`src/rtl/uart_axi_bridge.sv`:
```
// AXI4 slave exposing UART DATA/STAT registers over a byte PHY; AR to first R beat is 2 cycles, W beats to DATA stall while the TX holding register is full.
// Define UART_RX_OVERFLOW_EN to add a sticky RX overflow flag in STAT bit2.
module uart_axi_bridge #(
   parameter int          RX_DEPTH  = 16,
   parameter logic [31:0] BASE_ADDR = 32'hBFD003F8,
   parameter int          ID_W      = 8
) (
   input  logic            clk,
   input  logic            rst,
   input  logic [ID_W-1:0] ar_id,
   input  logic [31:0]     ar_addr,
   input  logic [7:0]      ar_len,
   input  logic [2:0]      ar_size,
   input  logic [1:0]      ar_burst,
   input  logic            ar_valid,
   output logic            ar_ready,
   output logic [ID_W-1:0] r_id,
   output logic [1:0]      r_resp,
   output logic [31:0]     r_data,
   output logic            r_last,
   output logic            r_valid,
   input  logic            r_ready,
   input  logic [ID_W-1:0] aw_id,
   input  logic [31:0]     aw_addr,
   input  logic [7:0]      aw_len,
   input  logic [2:0]      aw_size,
   input  logic [1:0]      aw_burst,
   input  logic            aw_valid,
   output logic            aw_ready,
   input  logic [31:0]     w_data,
   input  logic [3:0]      w_strb,
   input  logic            w_last,
   input  logic            w_valid,
   output logic            w_ready,
   output logic [ID_W-1:0] b_id,
   output logic [1:0]      b_resp,
   output logic            b_valid,
   input  logic            b_ready,
   output logic [7:0]      tx_data,
   output logic            tx_start,
   input  logic            tx_busy,
   input  logic [7:0]      rx_data,
   input  logic            rx_valid
);

   localparam int             PTR_W    = $clog2(RX_DEPTH);
   localparam logic [PTR_W:0] FULL_CNT = (PTR_W+1)'(RX_DEPTH);
   localparam logic [PTR_W:0] CNT_ONE  = (PTR_W+1)'(1);
   localparam logic [PTR_W-1:0] PTR_ONE = PTR_W'(1);
   localparam logic [29:0]    DATA_WA  = BASE_ADDR[31:2];
   localparam logic [29:0]    STAT_WA  = BASE_ADDR[31:2] + 30'd1;
   localparam logic [1:0]     RESP_OKAY   = 2'b00;
   localparam logic [1:0]     RESP_DECERR = 2'b11;

   typedef enum logic [1:0] {SEL_NONE, SEL_DATA, SEL_STAT} sel_t;
   typedef enum logic [1:0] {R_IDLE, R_LOAD, R_DATA} rd_state_t;
   typedef enum logic [1:0] {W_IDLE, W_DATA, W_RESP} wr_state_t;

   typedef struct packed {
      sel_t       sel;
      logic [7:0] len;
      logic [7:0] beat;
   } rd_ctx_t;

   function automatic sel_t decode(input logic [31:0] addr);
      if (addr[31:2] == DATA_WA)      return SEL_DATA;
      else if (addr[31:2] == STAT_WA) return SEL_STAT;
      else                            return SEL_NONE;
   endfunction

   rd_state_t rd_state;
   rd_ctx_t   rd_ctx;
   wr_state_t wr_state;
   sel_t      wr_sel;

   logic [7:0]       rx_mem [RX_DEPTH];
   logic [PTR_W-1:0] rx_wr_ptr;
   logic [PTR_W-1:0] rx_rd_ptr;
   logic [PTR_W:0]   rx_count;
   logic             rx_full;
   logic             rx_empty;
   logic             rx_push;
   logic             rx_pop;

   logic [7:0] tx_hold;
   logic       tx_full;
   logic       tx_load;
   logic       ovf_bit;
   logic [31:0] beat_value;

   // RX FIFO: a push into a full FIFO only lands when the same cycle pops
   assign rx_full  = (rx_count == FULL_CNT);
   assign rx_empty = (rx_count == '0);
   assign rx_pop   = (rd_state == R_LOAD) && (rd_ctx.sel == SEL_DATA) && !rx_empty;
   assign rx_push  = rx_valid && (!rx_full || rx_pop);

   always_ff @(posedge clk) begin
      if (rx_push) rx_mem[rx_wr_ptr] <= rx_data;
   end

   always_ff @(posedge clk) begin
      if (rst) begin
         rx_wr_ptr <= '0;
         rx_rd_ptr <= '0;
         rx_count  <= '0;
      end else begin
         if (rx_push) rx_wr_ptr <= rx_wr_ptr + PTR_ONE;
         if (rx_pop)  rx_rd_ptr <= rx_rd_ptr + PTR_ONE;
         case ({rx_push, rx_pop})
            2'b10:   rx_count <= rx_count + CNT_ONE;
            2'b01:   rx_count <= rx_count - CNT_ONE;
            default: rx_count <= rx_count;
         endcase
      end
   end

`ifdef UART_RX_OVERFLOW_EN
   logic ovf_flag;

   // set beats clear so a drop in the same cycle as a STAT sample is not lost
   always_ff @(posedge clk) begin
      if (rst)
         ovf_flag <= 1'b0;
      else if (rx_valid && rx_full && !rx_pop)
         ovf_flag <= 1'b1;
      else if ((rd_state == R_LOAD) && (rd_ctx.sel == SEL_STAT))
         ovf_flag <= 1'b0;
   end

   assign ovf_bit = ovf_flag;
`else
   assign ovf_bit = 1'b0;
`endif

   always_comb begin
      beat_value = 32'd0;
      case (rd_ctx.sel)
         SEL_DATA: if (!rx_empty) beat_value = {24'd0, rx_mem[rx_rd_ptr]};
         SEL_STAT: beat_value = {29'd0, ovf_bit, !rx_empty, !tx_full};
         default:  beat_value = 32'd0;
      endcase
   end

   always_ff @(posedge clk) begin
      if (rst) begin
         rd_state <= R_IDLE;
         rd_ctx   <= '{sel: SEL_NONE, len: 8'd0, beat: 8'd0};
         ar_ready <= 1'b1;
         r_valid  <= 1'b0;
         r_id     <= '0;
         r_resp   <= RESP_OKAY;
         r_data   <= 32'd0;
         r_last   <= 1'b0;
      end else begin
         case (rd_state)
            R_IDLE: begin
               if (ar_valid && ar_ready) begin
                  r_id     <= ar_id;
                  rd_ctx   <= '{sel: decode(ar_addr), len: ar_len, beat: 8'd0};
                  ar_ready <= 1'b0;
                  rd_state <= R_LOAD;
               end
            end
            R_LOAD: begin
               r_data   <= beat_value;
               r_resp   <= (rd_ctx.sel == SEL_NONE) ? RESP_DECERR : RESP_OKAY;
               r_last   <= (rd_ctx.beat == rd_ctx.len);
               r_valid  <= 1'b1;
               rd_state <= R_DATA;
            end
            R_DATA: begin
               if (r_ready) begin
                  r_valid <= 1'b0;
                  if (r_last) begin
                     ar_ready <= 1'b1;
                     rd_state <= R_IDLE;
                  end else begin
                     rd_ctx.beat <= rd_ctx.beat + 8'd1;
                     rd_state    <= R_LOAD;
                  end
               end
            end
            default: rd_state <= R_IDLE;
         endcase
      end
   end

   // w_ready must follow w_strb of the presented beat, so it is decoded live
   assign w_ready = (wr_state == W_DATA) && !((wr_sel == SEL_DATA) && w_strb[0] && tx_full);
   assign tx_load = w_valid && w_ready && (wr_sel == SEL_DATA) && w_strb[0];

   always_ff @(posedge clk) begin
      if (rst) begin
         wr_state <= W_IDLE;
         wr_sel   <= SEL_NONE;
         aw_ready <= 1'b1;
         b_valid  <= 1'b0;
         b_id     <= '0;
         b_resp   <= RESP_OKAY;
      end else begin
         case (wr_state)
            W_IDLE: begin
               if (aw_valid && aw_ready) begin
                  b_id     <= aw_id;
                  wr_sel   <= decode(aw_addr);
                  aw_ready <= 1'b0;
                  wr_state <= W_DATA;
               end
            end
            W_DATA: begin
               if (w_valid && w_ready && w_last) begin
                  b_valid  <= 1'b1;
                  b_resp   <= (wr_sel == SEL_NONE) ? RESP_DECERR : RESP_OKAY;
                  wr_state <= W_RESP;
               end
            end
            W_RESP: begin
               if (b_ready) begin
                  b_valid  <= 1'b0;
                  aw_ready <= 1'b1;
                  wr_state <= W_IDLE;
               end
            end
            default: wr_state <= W_IDLE;
         endcase
      end
   end

   // tx_start doubles as the guard: the PHY raises busy one cycle after a launch
   always_ff @(posedge clk) begin
      if (rst) begin
         tx_hold  <= 8'd0;
         tx_full  <= 1'b0;
         tx_start <= 1'b0;
         tx_data  <= 8'd0;
      end else begin
         tx_start <= 1'b0;
         if (tx_full && !tx_busy && !tx_start) begin
            tx_start <= 1'b1;
            tx_data  <= tx_hold;
            tx_full  <= 1'b0;
         end else if (tx_load) begin
            tx_hold <= w_data[7:0];
            tx_full <= 1'b1;
         end
      end
   end

   logic unused_ok;
   assign unused_ok = ^{ar_size, ar_burst, ar_addr[1:0], aw_size, aw_burst, aw_len,
                        aw_addr[1:0], w_data[31:8], w_strb[3:1]};

endmodule

```
`config.mk`:
```
export PLATFORM = asap7
export DESIGN_NAME = uart_axi_bridge
export DESIGN_NICKNAME = d
export VERILOG_FILES = /design/src/rtl/uart_axi_bridge.sv
export SDC_FILE = /design/constraint.sdc
export NUM_CORES = 1
export LEC_CHECK = 0
export BUFFER_PORTS_ARGS = -buffer_cell BUFx2_ASAP7_75t_R
export CORE_UTILIZATION = 30
export CORNER = WC
export DETAILED_ROUTE_END_ITERATION = 7
export HOLD_SLACK_MARGIN = 2.0
export PLACE_DENSITY = 0.62
export SLEW_MARGIN = 20
export SYNTH_ARGS = -nofsm -noshare
export SYNTH_HDL_FRONTEND = slang
export SYNTH_SLANG_ARGS = --single-unit
export TNS_END_PERCENT = 50
```
`constraint.sdc`:
```
# times in ps, capacitances in fF
create_clock -name clk -period 574 [get_ports clk]
set_clock_uncertainty 5 [all_clocks]
set_input_delay 114.8 -clock clk [delete_from_list [all_inputs] [get_ports clk]]
set_output_delay 114.8 -clock clk [all_outputs]
set_load 5 [all_outputs]
```
## After elaboration in Yosys (flattened, before gate mapping)

Memories as Yosys holds them, arrays and structs flattened. A register that Yosys moved wholly into a read port is not among the register bits.
Cells that the tools add are included.

| storage, ports and cells | value |
|---|---|
| input port bits | 160 |
| latch bits | 0 |
| ROM bits | 0 |
| RAM bits | 128 |
| bits in registers | 112 |
| memories kept | 1 |

| operators by class | value |
|---|---|
| reductions and logical operators | 43 |
| $mul | 0 |
| equality and inequality tests | 22 |
| add/sub/neg operators | 5 |
| shift operators | 0 |
| $lt $le $gt $ge | 0 |
| muxes and demuxes | 38 |
| bitwise operators | 1 |
| div/mod/pow operators | 0 |

Memories:

| name | words | width | rd ports | clocked after Yosys merged registers in | wr ports | line | text |
|---|---|---|---|---|---|---|---|
| rx_mem | 16 | 8 | 1 | 1 | 1 | 76 | `logic [7:0] rx_mem [RX_DEPTH];` |

Operators by type and width:

| cell | number |
|---|---|
| equality test 30 bit, second input constant | 4 |
| case mux 32 bit (2 select lines) | 1 |
| 2-to-1 mux 8 bit | 4 |
| 2-to-1 mux 2 bit | 11 |
| case mux 8 bit (2 select lines) | 1 |
| logical AND 1 bit | 14 |
| 2-to-1 mux 1 bit | 12 |
| != test 2 bit, second input constant | 6 |
| case mux 2 bit (3 select lines) | 2 |
| AND reduction 2 bit | 6 |
| equality test 2 x 1 -> 1 bit, second input constant | 5 |
| case mux 5 bit (2 select lines) | 1 |
| nonzero test 2 bit | 5 |
| AND reduction 3 bit | 3 |
| adder 4 x 1 -> 4 bit, second input constant | 2 |
| adder 8 x 1 -> 8 bit, second input constant | 1 |
| equality test 2 bit, second input constant | 4 |
| equality test 8 bit | 1 |
| zero test 2 bit | 4 |
| 2-to-1 mux 4 bit | 2 |
| case mux 1 bit (2 select lines) | 4 |
| AND reduction 4 bit | 2 |
| zero test 1 bit | 6 |
| adder 5 x 1 -> 5 bit, second input constant | 1 |
| 7 further kinds | 7 |

## Depth between registers and ports, before layout

Gate-level depths: netlist of the first run.

| logic depth | value |
|---|---|
| word-level depth | 9 |
| depth in mapped cells | 10 |
| gate-level depth less buffers | 9 |

## Worst setup path before layout of the first run

OpenSTA, ideal clock, no wires.

| path | value |
|---|---|
| path type | reg2reg |
| start | register rx_count[3] |
| end | register rx_count[2] |
| arrival | 519.7 ps |
| cell stages (with the launch flop) | 11 |
| path slack | 41.4 ps |
| data required time | 561.1 ps |
| buffers on the path | 2 |
| period minus slack after synthesis | 532.6 ps |
| cells stage by stage | DFFHQNx1 -> AND5x1 -> OR5x1 -> BUFx6f -> NOR2x2 -> FAx1 -> INVx1 -> FAx1 -> INVx1 -> OA211x2 -> BUFx6f |

| between the ends | value |
|---|---|
| word-level cells in the longest chain between the ends | 7 |
| elaborated cells on any way between the ends | 11 |
| those cells by class | eq/ne: 3; mux: 1; reduce/logical: 7 |

RTL lines:

| item | line | text |
|---|---|---|
| start: declaration | 79 | `logic [PTR_W:0] rx_count;` |
| start signal: assignment | 110 | `2'b10: rx_count <= rx_count + CNT_ONE;` |
| start signal: assignment | 111 | `2'b01: rx_count <= rx_count - CNT_ONE;` |
| start signal: assignment | 112 | `default: rx_count <= rx_count;` |
| zero test 5 bit | 93 | `assign rx_empty = (rx_count == '0);` |
| zero test 1 bit | 94 | `assign rx_pop = (rd_state == R_LOAD) && (rd_ctx.sel == SEL_DATA) && !rx_empty;` |
| logical AND 1 bit | 94 |  |
| logical OR 1 bit | 95 | `assign rx_push = rx_valid && (!rx_full \|\| rx_pop);` |
| logical AND 1 bit | 95 |  |
| equality test 2 x 1 -> 1 bit / equality test 2 bit (equally long branches) | 109 | `case ({rx_push, rx_pop})` |
| case mux 5 bit (2 select lines) / nonzero test 2 bit (equally long branches) | n/a |  |

Several ways; a longest one is shown, not always the timed one.
A chain may end at the register's enable or synchronous reset.

## Worst setup path in the final report of the first run

| path | value |
|---|---|
| start | register rd_state[0] |
| end | memory rx_mem[3][3] |

| between the ends | value |
|---|---|
| word-level cells in the longest chain between the ends | 7 |

RTL lines:

| item | line | text |
|---|---|---|
| start: declaration | 71 | `rd_state_t rd_state;` |
| start signal: assignment | 146 | `rd_state <= R_IDLE;` |
| start signal: assignment | 161 | `rd_state <= R_LOAD;` |
| start signal: assignment | 169 | `rd_state <= R_DATA;` |
| equality test 2 x 1 -> 1 bit | 94 |  |
| logical AND 1 bit (2 in a row) | 94 |  |
| logical OR 1 bit | 95 |  |
| logical AND 1 bit | 95 |  |
| 2-to-1 mux 1 bit | 98 | `if (rx_push) rx_mem[rx_wr_ptr] <= rx_data;` |
| 2-to-1 mux 1 bit (not written as such) | 98 |  |
| end: declaration | 76 |  |

Every way passes these cells.

==> results of run 1 <==
==> path summary, 6_finish.rpt <==
check | cells after the start | from | slack, ps | to
hold reg to reg | 1 | tx_hold[0] | 71 | tx_data[0]
setup / recovery | 6 | rd_state[0] | 43 | rx_mem[3][3]
hold / removal | 3 | aw_addr[2] | 35 | wr_sel[0]
setup reg to reg | 6 | rd_state[0] | 43 | rx_mem[3][3]
==> where the power goes <==
| group | switching (W) | total, W | leakage [nW] | internal, W |
|---|---|---|---|---|
| combinational | 0.0000686 | 0.000134 | 1530 | 0.0000640 |
| sequential | 0.0000158 | 0.000419 | 576 | 0.000403 |
| clock | 0.000130 | 0.000311 | 139 | 0.000181 |
| total | 0.000214 | 0.000864 | 2250 | 0.000648 |
==> cells in the final DEF, fill, tap and decap left out, types with 9 or more instances in the layout <==
cell type and instances:
TIELOx1 24, AND4x1 11, OR4x1 15, OA211x2 100, BUFx2 175, AND2x2 22
AO21x2 39, NOR2x1 10, BUFx16f 12, NAND2x1 128, OR3x1 41, AOI21x1 11
AO21x1 114, DFFHQNx1 217, OR5x1 9, INVx1 207, AND3x1 149
==> cells in the mapped netlist (all sizes together) <==
library cell / count
BUF: 137
INV: 211
TIELO: 1
AOI211: 2
OR5: 9
XNOR2: 5
OR2: 6
OA31: 7
OAI22: 8
AO211: 1
NAND2: 129
OAI21: 5
AND2: 22
AND5: 8
AO33: 6
AO22: 2
NAND3: 1
AOI21: 11
OA33: 1
XOR2: 8
OR3: 41
FA: 2
AO21: 153
OR4: 15
AND3: 149
DFFHQN: 218
AO221: 1
OA211: 100
OA21: 6
NOR2: 11
AND4: 12
==> cell families (layout without fill, tap and decap cells) <==
family,after synthesis,in the layout,synth area share [%]
compound gates,303,303,21.0
xor+xnor,13,13,1.34
fa+ha+maj,2,2,0.262
buf+inv,348,425,13.3
flops,218,218,40.8
other cells,1,24,0.0280
simple gates,403,403,23.3
==> sequential cells by signal, summed over array words and instances, names as in the netlist, 2 cells and up, named ones only <==
signal / cells
b_id: 8
r_data: 8
r_id: 8
rd_ctx: 18
rd_state: 2
rx_count: 5
rx_mem: 128
rx_rd_ptr: 4
rx_wr_ptr: 4
tx_data: 8
tx_hold: 8
wr_sel: 2
wr_state: 2
==> critical path, cell delays in order, from the launching register on <==
cell,delay (ps)
DFFHQNx1,114
INVx3,34
AND4x2,97
OA31x2,108
BUFx2,64
NAND2x1,45
AO21x1,46
==> area by class of cell <==
| type | count | area [um^2] |
|---|---|---|
| clock buffers | 20 | 6.09 |
| clock inverters | 4 | 0.365 |
| fillers | 2381 | 344 |
| inverters | 211 | 9.30 |
| multi-input cells | 721 | 71.6 |
| flip-flops and latches | 218 | 63.6 |
| well taps | 168 | 4.90 |
| tie cells | 24 | 1.05 |
| repair buffers | 190 | 14.6 |
==> metal layers <==
layer  vias to the layer above  GRT usage, %  wire length (um)
M6                           0             0                 0
M1                        4419             -                 -
M7                           -             0                 0
M2                        5916          15.6              1390
M5                           0          1.06                68
M3                         586          12.2              1520
M4                          83          2.65               381
==> through the flow <==
stage	cells	setup slack, ps
2_1_floorplan	1311	41.4
3_5_place_dp	1532	46.3
6_report	1556	42.9
4_1_cts	1556	47.5
5_1_grt	1556	20.9
3_3_place_gp	1530	50.0
==> PnR_summary.wiki, run 1 <==
{| class="wikitable"
! Metric !! Value
|-
| Floorplan die width || 24.8 um
|-
| CP Data Arrival Time || 633 ps
|-
| Register bit total from synthesis || 218
|-
| H-Tree Level Count || 1
|-
| Path type of the worst min-delay path || in -> reg
|-
| Routed wire length per instance || 2.16 um
|-
| Synthesis warning total || 1
|-
| Total Routing Usage GR || 6.44%
|-
| Buffers on Ports || 153
|-
| Vias || 11000
|-
| Die Area || 615 um^2
|-
| Initial drt markers || 272
|-
| Share of the core filled with cells || 33.3%
|-
| DR vias/cell || 7.07
|-
| Maximum fanout along the worst path || 19
|-
| Final weighted congestion in routability-driven placement || 0.593
|-
| Post-place instance area || 165 um^2
|-
| Site Rows || 84
|-
| HPWL after detailed placement || 2340 um
|-
| Remaining number of nets flagged by the antenna check after routing || 0
|-
| Static leakage || 2250 nW
|-
| Max Cap Viol || 0
|-
| Hold-fix buffer count after cts || 0
|-
| Cells after synthesis || 1288
|-
| Netlist cell types || 40
|-
| Die extent in y || 24.8 um
|-
| TritonCTS clock tree || done
|-
| Power density relative to cell area || 5040 nW/um^2
|-
| Slew Viols, Final || 0
|-
| Clock root buffer || BUFx8
|-
| Design area || 172 um^2
|-
| RSZ-0062 raised after global routing || false
|-
| Total of endpoints with negative setup slack in the final report || 0
|-
| Path type of the worst setup path || reg -> reg
|-
| Maximum clock insertion buffer count || 3
|-
| CP endpoint kind || flip-flop
|-
| Starting density of the core || 30.2%
|-
| Wire length of the first global-routing pass || 5190 um
|-
| Antenna diode count || 0
|-
| Total negative slack || 0 ps
|-
| Post-cts gate resize count || 0
|-
| Post-Route WL || 3360 um
|-
| Sum of internal, switching and leakage power || 0.000864 W
|-
| Worst-case vdd ir drop || 1890 uV
|-
| Req. time, crit path || 676 ps
|-
| Via count of the first global-routing pass || 10100
|-
| Worst skew pair latency || 118 ps
|-
| Number of buffers created by CTS || 14
|-
| FMAX || 1880 MHz
|-
| Area growth, synth to finish || 9.97%
|-
| Per-instance average area after synthesis || 0.121 um^2
|-
| Share of layout cells above drive strength 1 || 30.5%
|-
| Setup repair bufs after CTS || 0
|-
| Hold Worst Slack || 34.6 ps
|-
| Dominant cell type by area after synthesis || DFFHQNx1
|-
| Outcome || finished clean
|-
| Final Hold Fails || 0
|-
| Top cell type's share of synthesized area || 40.8%
|-
| Transition time at the pin with the least slew margin || 229 ps
|-
| Number of nets in the finished design || 1542
|-
| Largest net degree at the start of global routing || 53
|-
| Final period util || 92.5%
|-
| Total global routing overflow || 0
|-
| Final min period || 531 ps
|-
| Mapped cell area || 156 um^2
|-
| Number of iterations in the first detailed-routing pass || 4
|-
| I/O pin count || 227
|-
| Placeable core area || 516 um^2
|-
| Reg clk slew, reported paths || 25 ps
|-
| Sequential area share after synthesis || 40.8%
|-
| Clock sink count || 218
|-
| Startpoint types || flip-flop
|-
| Worst slew slack as a fraction of its limit || 28.3%
|-
| Synth area leaders || DFFHQNx1 (41%), AND3x1 (8.4%), OA211x2 (7.5%)
|-
| DRC || 0
|}
Note: power is estimated with default switching activity, not from simulation.
==> inputs of run 2 (changes only) <==
- PLACE_DENSITY: 0.62 -> 0.49
==> PnR_summary.wiki, run 2 (synthesis results as in run 1) <==
{| class="wikitable"
! Metric !! Value
|-
| Maximum clock insertion buffer count || 3 (unchanged)
|-
| Top Registers || rx_mem (128), rd_ctx (18)
|-
| Top delay family on crit path || simple AND/OR/NAND/NOR gates
|-
| Slew Viols, Final || 0 (unchanged)
|-
| Req. time, crit path || 671 ps (-5 ps)
|-
| CP endpoint kind || flip-flop
|-
| Commonest cells after routing, fill and taps aside || DFFHQNx1 (217), INVx1 (207), BUFx2 (173), AND3x1 (149), NAND2x1 (128)
|-
| Largest net degree at the start of global routing || 57 (+7.5%)
|-
| RSZ-0062 raised after global routing || false
|-
| Path type of the worst setup path || reg -> reg
|-
| Power density relative to cell area || 5010 nW/um^2 (-0.54%)
|-
| Total global routing overflow || 0 (unchanged)
|-
| Post-cts gate resize count || 0 (unchanged)
|-
| H-Tree Level Count || 1 (unchanged)
|-
| Path type of the worst min-delay path || in -> reg
|-
| Site Rows || 84 (unchanged)
|-
| I/O pin count || 227 (unchanged)
|-
| Starting density of the core || 30.2% (unchanged)
|-
| Post-place instance area || 165 um^2 (-0.32%)
|-
| DR vias/cell || 7.08 (+0.17%)
|-
| Design area || 171 um^2 (-0.26%)
|-
| Final weighted congestion in routability-driven placement || 0.548 (-7.6%)
|-
| Post-Place Cells || 1527 (-0.33%)
|-
| Static leakage || 2220 nW (-1.1%)
|-
| Maximum fanout along the worst path || 7 (-12)
|-
| Final period util || 93.7% (+1.2 points)
|-
| Number of nets in the finished design || 1538 (-0.26%)
|-
| Buffers plus inverters on the worst setup path || 1 (-1)
|-
| Startpoint types || flip-flop
|-
| Total of endpoints with negative setup slack in the final report || 0 (unchanged)
|-
| Worst-case vdd ir drop || 2160 uV (+14%)
|-
| Remaining number of nets flagged by the antenna check after routing || 0 (unchanged)
|-
| Total negative slack || 0 ps (unchanged)
|-
| Most flops, register || rx_mem
|-
| Maximum single-stage delay on the critical path || 106 ps (-8 ps)
|-
| Share of layout cells above drive strength 1 || 30.3% (-0.20 points)
|-
| Number of iterations in the first detailed-routing pass || 3 (-1)
|-
| Most common library cell in the layout ignoring fill and taps || DFFHQNx1
|-
| CP max stage cell || DFFHQNx1
|-
| Floorplan die width || 24.8 um (unchanged)
|-
| Clock sink count || 218 (unchanged)
|-
| Worst skew pair latency || 119 ps (about the same)
|-
| Routed wire length per instance || 2.33 um (+8.0%)
|-
| Wire length of the first global-routing pass || 5460 um (+5.3%)
|-
| TritonCTS clock tree || done
|-
| Die extent in y || 24.8 um (unchanged)
|-
| Share of the core filled with cells || 33.2% (-0.088 points)
|-
| Hold-fix buffer count after cts || 0 (unchanged)
|-
| Antenna diode count || 0 (unchanged)
|-
| Final Hold Fails || 0 (unchanged)
|-
| HPWL after detailed placement || 2420 um (+3.6%)
|-
| Vias || 11000 (-0.091%)
|-
| Buffers on Ports || 153 (unchanged)
|-
| FMAX || 1860 MHz (-1.2%)
|-
| Clock root buffer || BUFx8
|-
| Non-Filler Instances || 1552 (-0.26%)
|-
| Post-Route WL || 3620 um (+7.8%)
|-
| Initial drt markers || 184 (-32%)
|-
| Critical path cell sequence || AND5x1 -> OR5x1 -> NOR2x2 -> FAx1 -> INVx1 -> FAx1 -> AND4x1 -> AO21x1 -> AO21x1
|-
| Reg clk slew, reported paths || 23 ps (-2 ps)
|-
| Outcome || finished clean
|-
| CP Data Arrival Time || 635 ps (+2 ps)
|-
| Number of flip-flops under the largest register name || 128 (unchanged)
|-
| Placeable core area || 516 um^2 (unchanged)
|-
| Final min period || 538 ps (+6.63 ps)
|-
| Area growth, synth to finish || 9.69%
|-
| Max Cap Viol || 0 (unchanged)
|-
| Number of buffers created by CTS || 15 (+1)
|-
| Total Routing Usage GR || 6.93% (+0.48 points)
|-
| Setup repair bufs after CTS || 0 (unchanged)
|-
| Die Area || 615 um^2 (unchanged)
|-
| Worst slew slack as a fraction of its limit || 26.9% (-1.5 points)
|-
| Via count of the first global-routing pass || 10100 (-0.0099%)
|-
| DRC || 0 (unchanged)
|-
| Transition time at the pin with the least slew margin || 234 ps (+4.66 ps)
|}
-- run 2: cell count changes in the layout (fill, tap and decap cells not counted), moves of 2 or more --
cell / before / now
BUFx2: 175 / 173
BUFx24: 3 / 1
BUFx3: 6 / 4
BUFx5: 0 / 3
BUFx6f: 8 / 5
CKINVDCx10: 0 / 2
-- run 2: tightest hold or removal path: cells and delay by family --
family / cells / cell delay, ps
simple gates: 1 / 27
buf+inv: 1 / 20
compound gates: 1 / 13
-- run 2: final cells by class --
class / instances / area (um^2)
sequential: 218 / 63.6
tie: 24 / 1.05
fill: 2445 / 345
timing repair buffer: 185 / 14.0
inverter: 211 / 9.30
clock inverter: 4 / 0.875
multi-input combinational: 721 / 71.6
clock buffer: 21 / 5.66
tap: 168 / 4.90
-- run 2: worst paths after layout --
kind              cells past startpoint     endpoint         from  slack, ps
setup / recovery                      9  rx_count[3]  rx_count[3]         36
hold / removal                        3    wr_sel[0]   aw_addr[2]         33
setup reg to reg                      9  rx_count[3]  rx_count[3]         36
hold reg to reg                       1   tx_data[3]   tx_hold[3]         72
-- run 2: metrics by stage --
step | worst slack, ps | hold WS [ps] | power, W
finish | 36.3 | 32.8 | 0.000857
global route | 16.3 | 27.6 | 0.000882
CTS | 37.3 | 27.5 | 0.000863
detailed placement | 32.8 | 72.7 | 0.000566
global placement | 34.8 | 72.4 | 0.000566
floorplan | 41.4 | 70.3 | 0.000546
-- run 2: per-layer routing --
metal / GRT usage (%) / routed length [um] / up-vias
M1: - / - / 4411
M2: 16.5 / 1540 / 5904
M3: 13.1 / 1610 / 587
M4: 2.88 / 376 / 90
M5: 1.29 / 93 / 2
M6: 0 / 1 / 0
M7: 0 / 0 / -
-- run 2: power by group --
group | switching, W | internal [W] | leakage, nW
Combinational | 0.0000694 | 0.0000638 | 1520
Clock | 0.000136 | 0.000167 | 131
Sequential | 0.0000161 | 0.000403 | 576
==> inputs of run 3 (changes only) <==
- GPL_TIMING_DRIVEN: unset -> 0
==> PnR_summary.wiki, run 3 (synthesis results as in run 1) <==
{| class="wikitable"
! Metric !! Value
|-
| Die extent in y || 24.8 um (unchanged)
|-
| Worst skew pair latency || 119 ps (about the same)
|-
| Initial drt markers || 223 (+21%)
|-
| Maximum single-stage delay on the critical path || 105 ps (about the same)
|-
| Commonest cells after routing, fill and taps aside || BUFx2 (268), DFFHQNx1 (218), INVx1 (208), AND3x1 (149), NAND2x1 (128)
|-
| Final setup slack of the worst path || 29.3 ps (-7.01 ps)
|-
| Post-place instance area || 173 um^2 (+5.1%)
|-
| Die Area || 615 um^2 (unchanged)
|-
| Clock sink count || 218 (unchanged)
|-
| TritonCTS clock tree || done
|-
| Sum of internal, switching and leakage power || 0.000838 W (-2.3%)
|-
| Sink of the worst hold path || wr_sel[0]
|-
| Number of nets in the finished design || 1648 (+7.2%)
|-
| Number of cells on the worst reg-to-reg path || 10 (+1)
|-
| FMAX || 1840 MHz (-1.3%)
|-
| Total Routing Usage GR || 7.98% (+1.1 points)
|-
| Req. time, crit path || 665 ps (-6 ps)
|-
| Vias || 11900 (+7.8%)
|-
| Worst-case vdd ir drop || 1570 uV (-28%)
|-
| Final Hold Fails || 0 (unchanged)
|-
| DRC || 0 (unchanged)
|-
| Beginning of the worst register-to-register path || rx_count[0]
|-
| Antenna diode count || 0 (unchanged)
|-
| Design area || 179 um^2 (+4.4%)
|-
| Setup repair bufs after CTS || 0 (unchanged)
|-
| Remaining number of nets flagged by the antenna check after routing || 0 (unchanged)
|-
| Power density relative to cell area || 4690 nW/um^2 (-6.5%)
|-
| Final min period || 545 ps (+7.01 ps)
|-
| Outcome || finished clean
|-
| Largest net degree at the start of global routing || 22 (-61%)
|-
| Top Registers || rx_mem (128), rd_ctx (18)
|-
| Startpoint types || flip-flop
|-
| Transition time at the pin with the least slew margin || 132 ps (-102 ps)
|-
| CP max stage cell || DFFHQNx1
|-
| H-Tree Level Count || 1 (unchanged)
|-
| Reg2Reg Setup Slack || 29 ps (-7 ps)
|-
| DR vias/cell || 7.13 (+0.69%)
|-
| Share of the core filled with cells || 34.7% (+1.5 points)
|-
| Number of iterations in the first detailed-routing pass || 4 (+1)
|-
| Clock root buffer || BUFx8
|-
| Site Rows || 84 (unchanged)
|-
| Max Cap Viol || 0 (unchanged)
|-
| Reg clk slew, reported paths || 22 ps (about the same)
|-
| Critical path cell sequence || AND5x1 -> OR5x1 -> BUFx6f -> NOR2x2 -> FAx1 -> INVx1 -> FAx1 -> AND4x1 -> AO21x1 -> AO21x1
|-
| CP endpoint kind || flip-flop
|-
| Path type of the worst min-delay path || in -> reg
|-
| Post-cts gate resize count || 0 (unchanged)
|-
| Wire length of the first global-routing pass || 6110 um (+12%)
|-
| I/O pin count || 227 (unchanged)
|-
| Number of stages on the worst hold path || 3 (unchanged)
|-
| Share of layout cells above drive strength 1 || 35.3% (+5.0 points)
|-
| Worst slew slack as a fraction of its limit || 58.8% (+32 points)
|-
| CP Data Arrival Time || 636 ps (about the same)
|-
| Start point of the worst hold path || aw_addr[2]
|-
| HPWL after detailed placement || 3030 um (+25%)
|-
| Fillers || 2510 (+2.7%)
|-
| Starting density of the core || 30.2% (unchanged)
|-
| Buffers plus inverters on the worst setup path || 2 (+1)
|-
| Total negative slack || 0 ps (unchanged)
|-
| Maximum clock insertion buffer count || 3 (unchanged)
|-
| Number of buffers created by CTS || 15 (unchanged)
|-
| RR Endpoint || rx_count[3]
|-
| Total global routing overflow || 0 (unchanged)
|-
| RSZ-0062 raised after global routing || false
|-
| Static leakage || 2430 nW (+9.5%)
|-
| Most common library cell in the layout ignoring fill and taps || BUFx2
|-
| Buffers on Ports || 151 (-1.3%)
|-
| Post-Route WL || 4190 um (+16%)
|-
| Area growth, synth to finish || 14.6%
|-
| Top delay family on crit path || simple AND/OR/NAND/NOR gates
|-
| Most flops, register || rx_mem
|-
| Placeable core area || 516 um^2 (unchanged)
|-
| Maximum fanout along the worst path || 6 (-1)
|-
| Number of flip-flops under the largest register name || 128 (unchanged)
|-
| Pre-CTS setup slack || 10.3 ps (-22.5 ps)
|-
| Hold-fix buffer count after cts || 0 (unchanged)
|-
| Total of endpoints with negative setup slack in the final report || 0 (unchanged)
|-
| Final period util || 94.9% (+1.2 points)
|-
| Slew Viols, Final || 0 (unchanged)
|-
| Via count of the first global-routing pass || 10700 (+5.6%)
|-
| Routed wire length per instance || 2.52 um (+8.0%)
|-
| Final weighted congestion in routability-driven placement || 0.576 (+5.1%)
|-
| Floorplan die width || 24.8 um (unchanged)
|-
| Path type of the worst setup path || reg -> reg
|}
==> run 3: changes by cell type in the layout (fill, tap and decap cells not counted), sizes merged <==
cell     before  now
INV         213  217
BUF         206  314
CKINVDC       2    0
==> run 3: metrics by stage <==
step	std cells	hold WS [ps]
2_1_floorplan	1311	70.3
3_3_place_gp	1630	72.9
3_5_place_dp	1630	73.1
4_1_cts	1655	30.4
5_1_grt	1662	31.2
6_report	1662	33.9
==> run 3: worst max path at each step <==
stage,slack (ps),endpoint,depth (start not counted),startpoint
floorplan,41,rx_count[2],10,rx_count[3]
global placement,10,rx_count[2],10,rx_count[3]
detailed placement,10,rx_count[2],10,rd_state[1]
CTS,4,rx_count[2],10,rd_state[1]
global route,11,rx_count[3],10,rx_count[0]
finish,29,rx_count[3],10,rx_count[0]
==> run 3: worst min-delay path, delay by kind of cell <==
family	cells	cell delay [ps]
simple gates	1	28
buf+inv	1	20
compound gates	1	13
==> run 3: metal layers <==
layer	GRT usage [%]	wire, um	vias to the layer above
M7	0	0	-
M2	18.9	1740	6423
M6	0	0	0
M5	1.37	110	2
M1	-	-	4631
M3	15.7	1910	699
M4	2.95	417	100
==> run 3: cell type report <==
type / count / area [um^2] / area share [%]
tie cells: 24 / 1.05 / 0.588
inverters: 211 / 9.29 / 5.20
well taps: 168 / 4.90 / 2.74
clock buffers: 19 / 4.80 / 2.68
multi-input cells: 721 / 71.6 / 40.1
repair buffers: 158 / 11.5 / 6.45
clock inverters: 6 / 0.481 / 0.269
flip-flops and latches: 218 / 63.6 / 35.6
plain buffers: 137 / 11.4 / 6.39
==> run 3: power by group <==
group	leakage, nW	switching (W)	internal [W]
clock network	109	0.000130	0.000138
registers	575	0.0000162	0.000404
logic	1750	0.0000744	0.0000724
total	2430	0.000221	0.000614
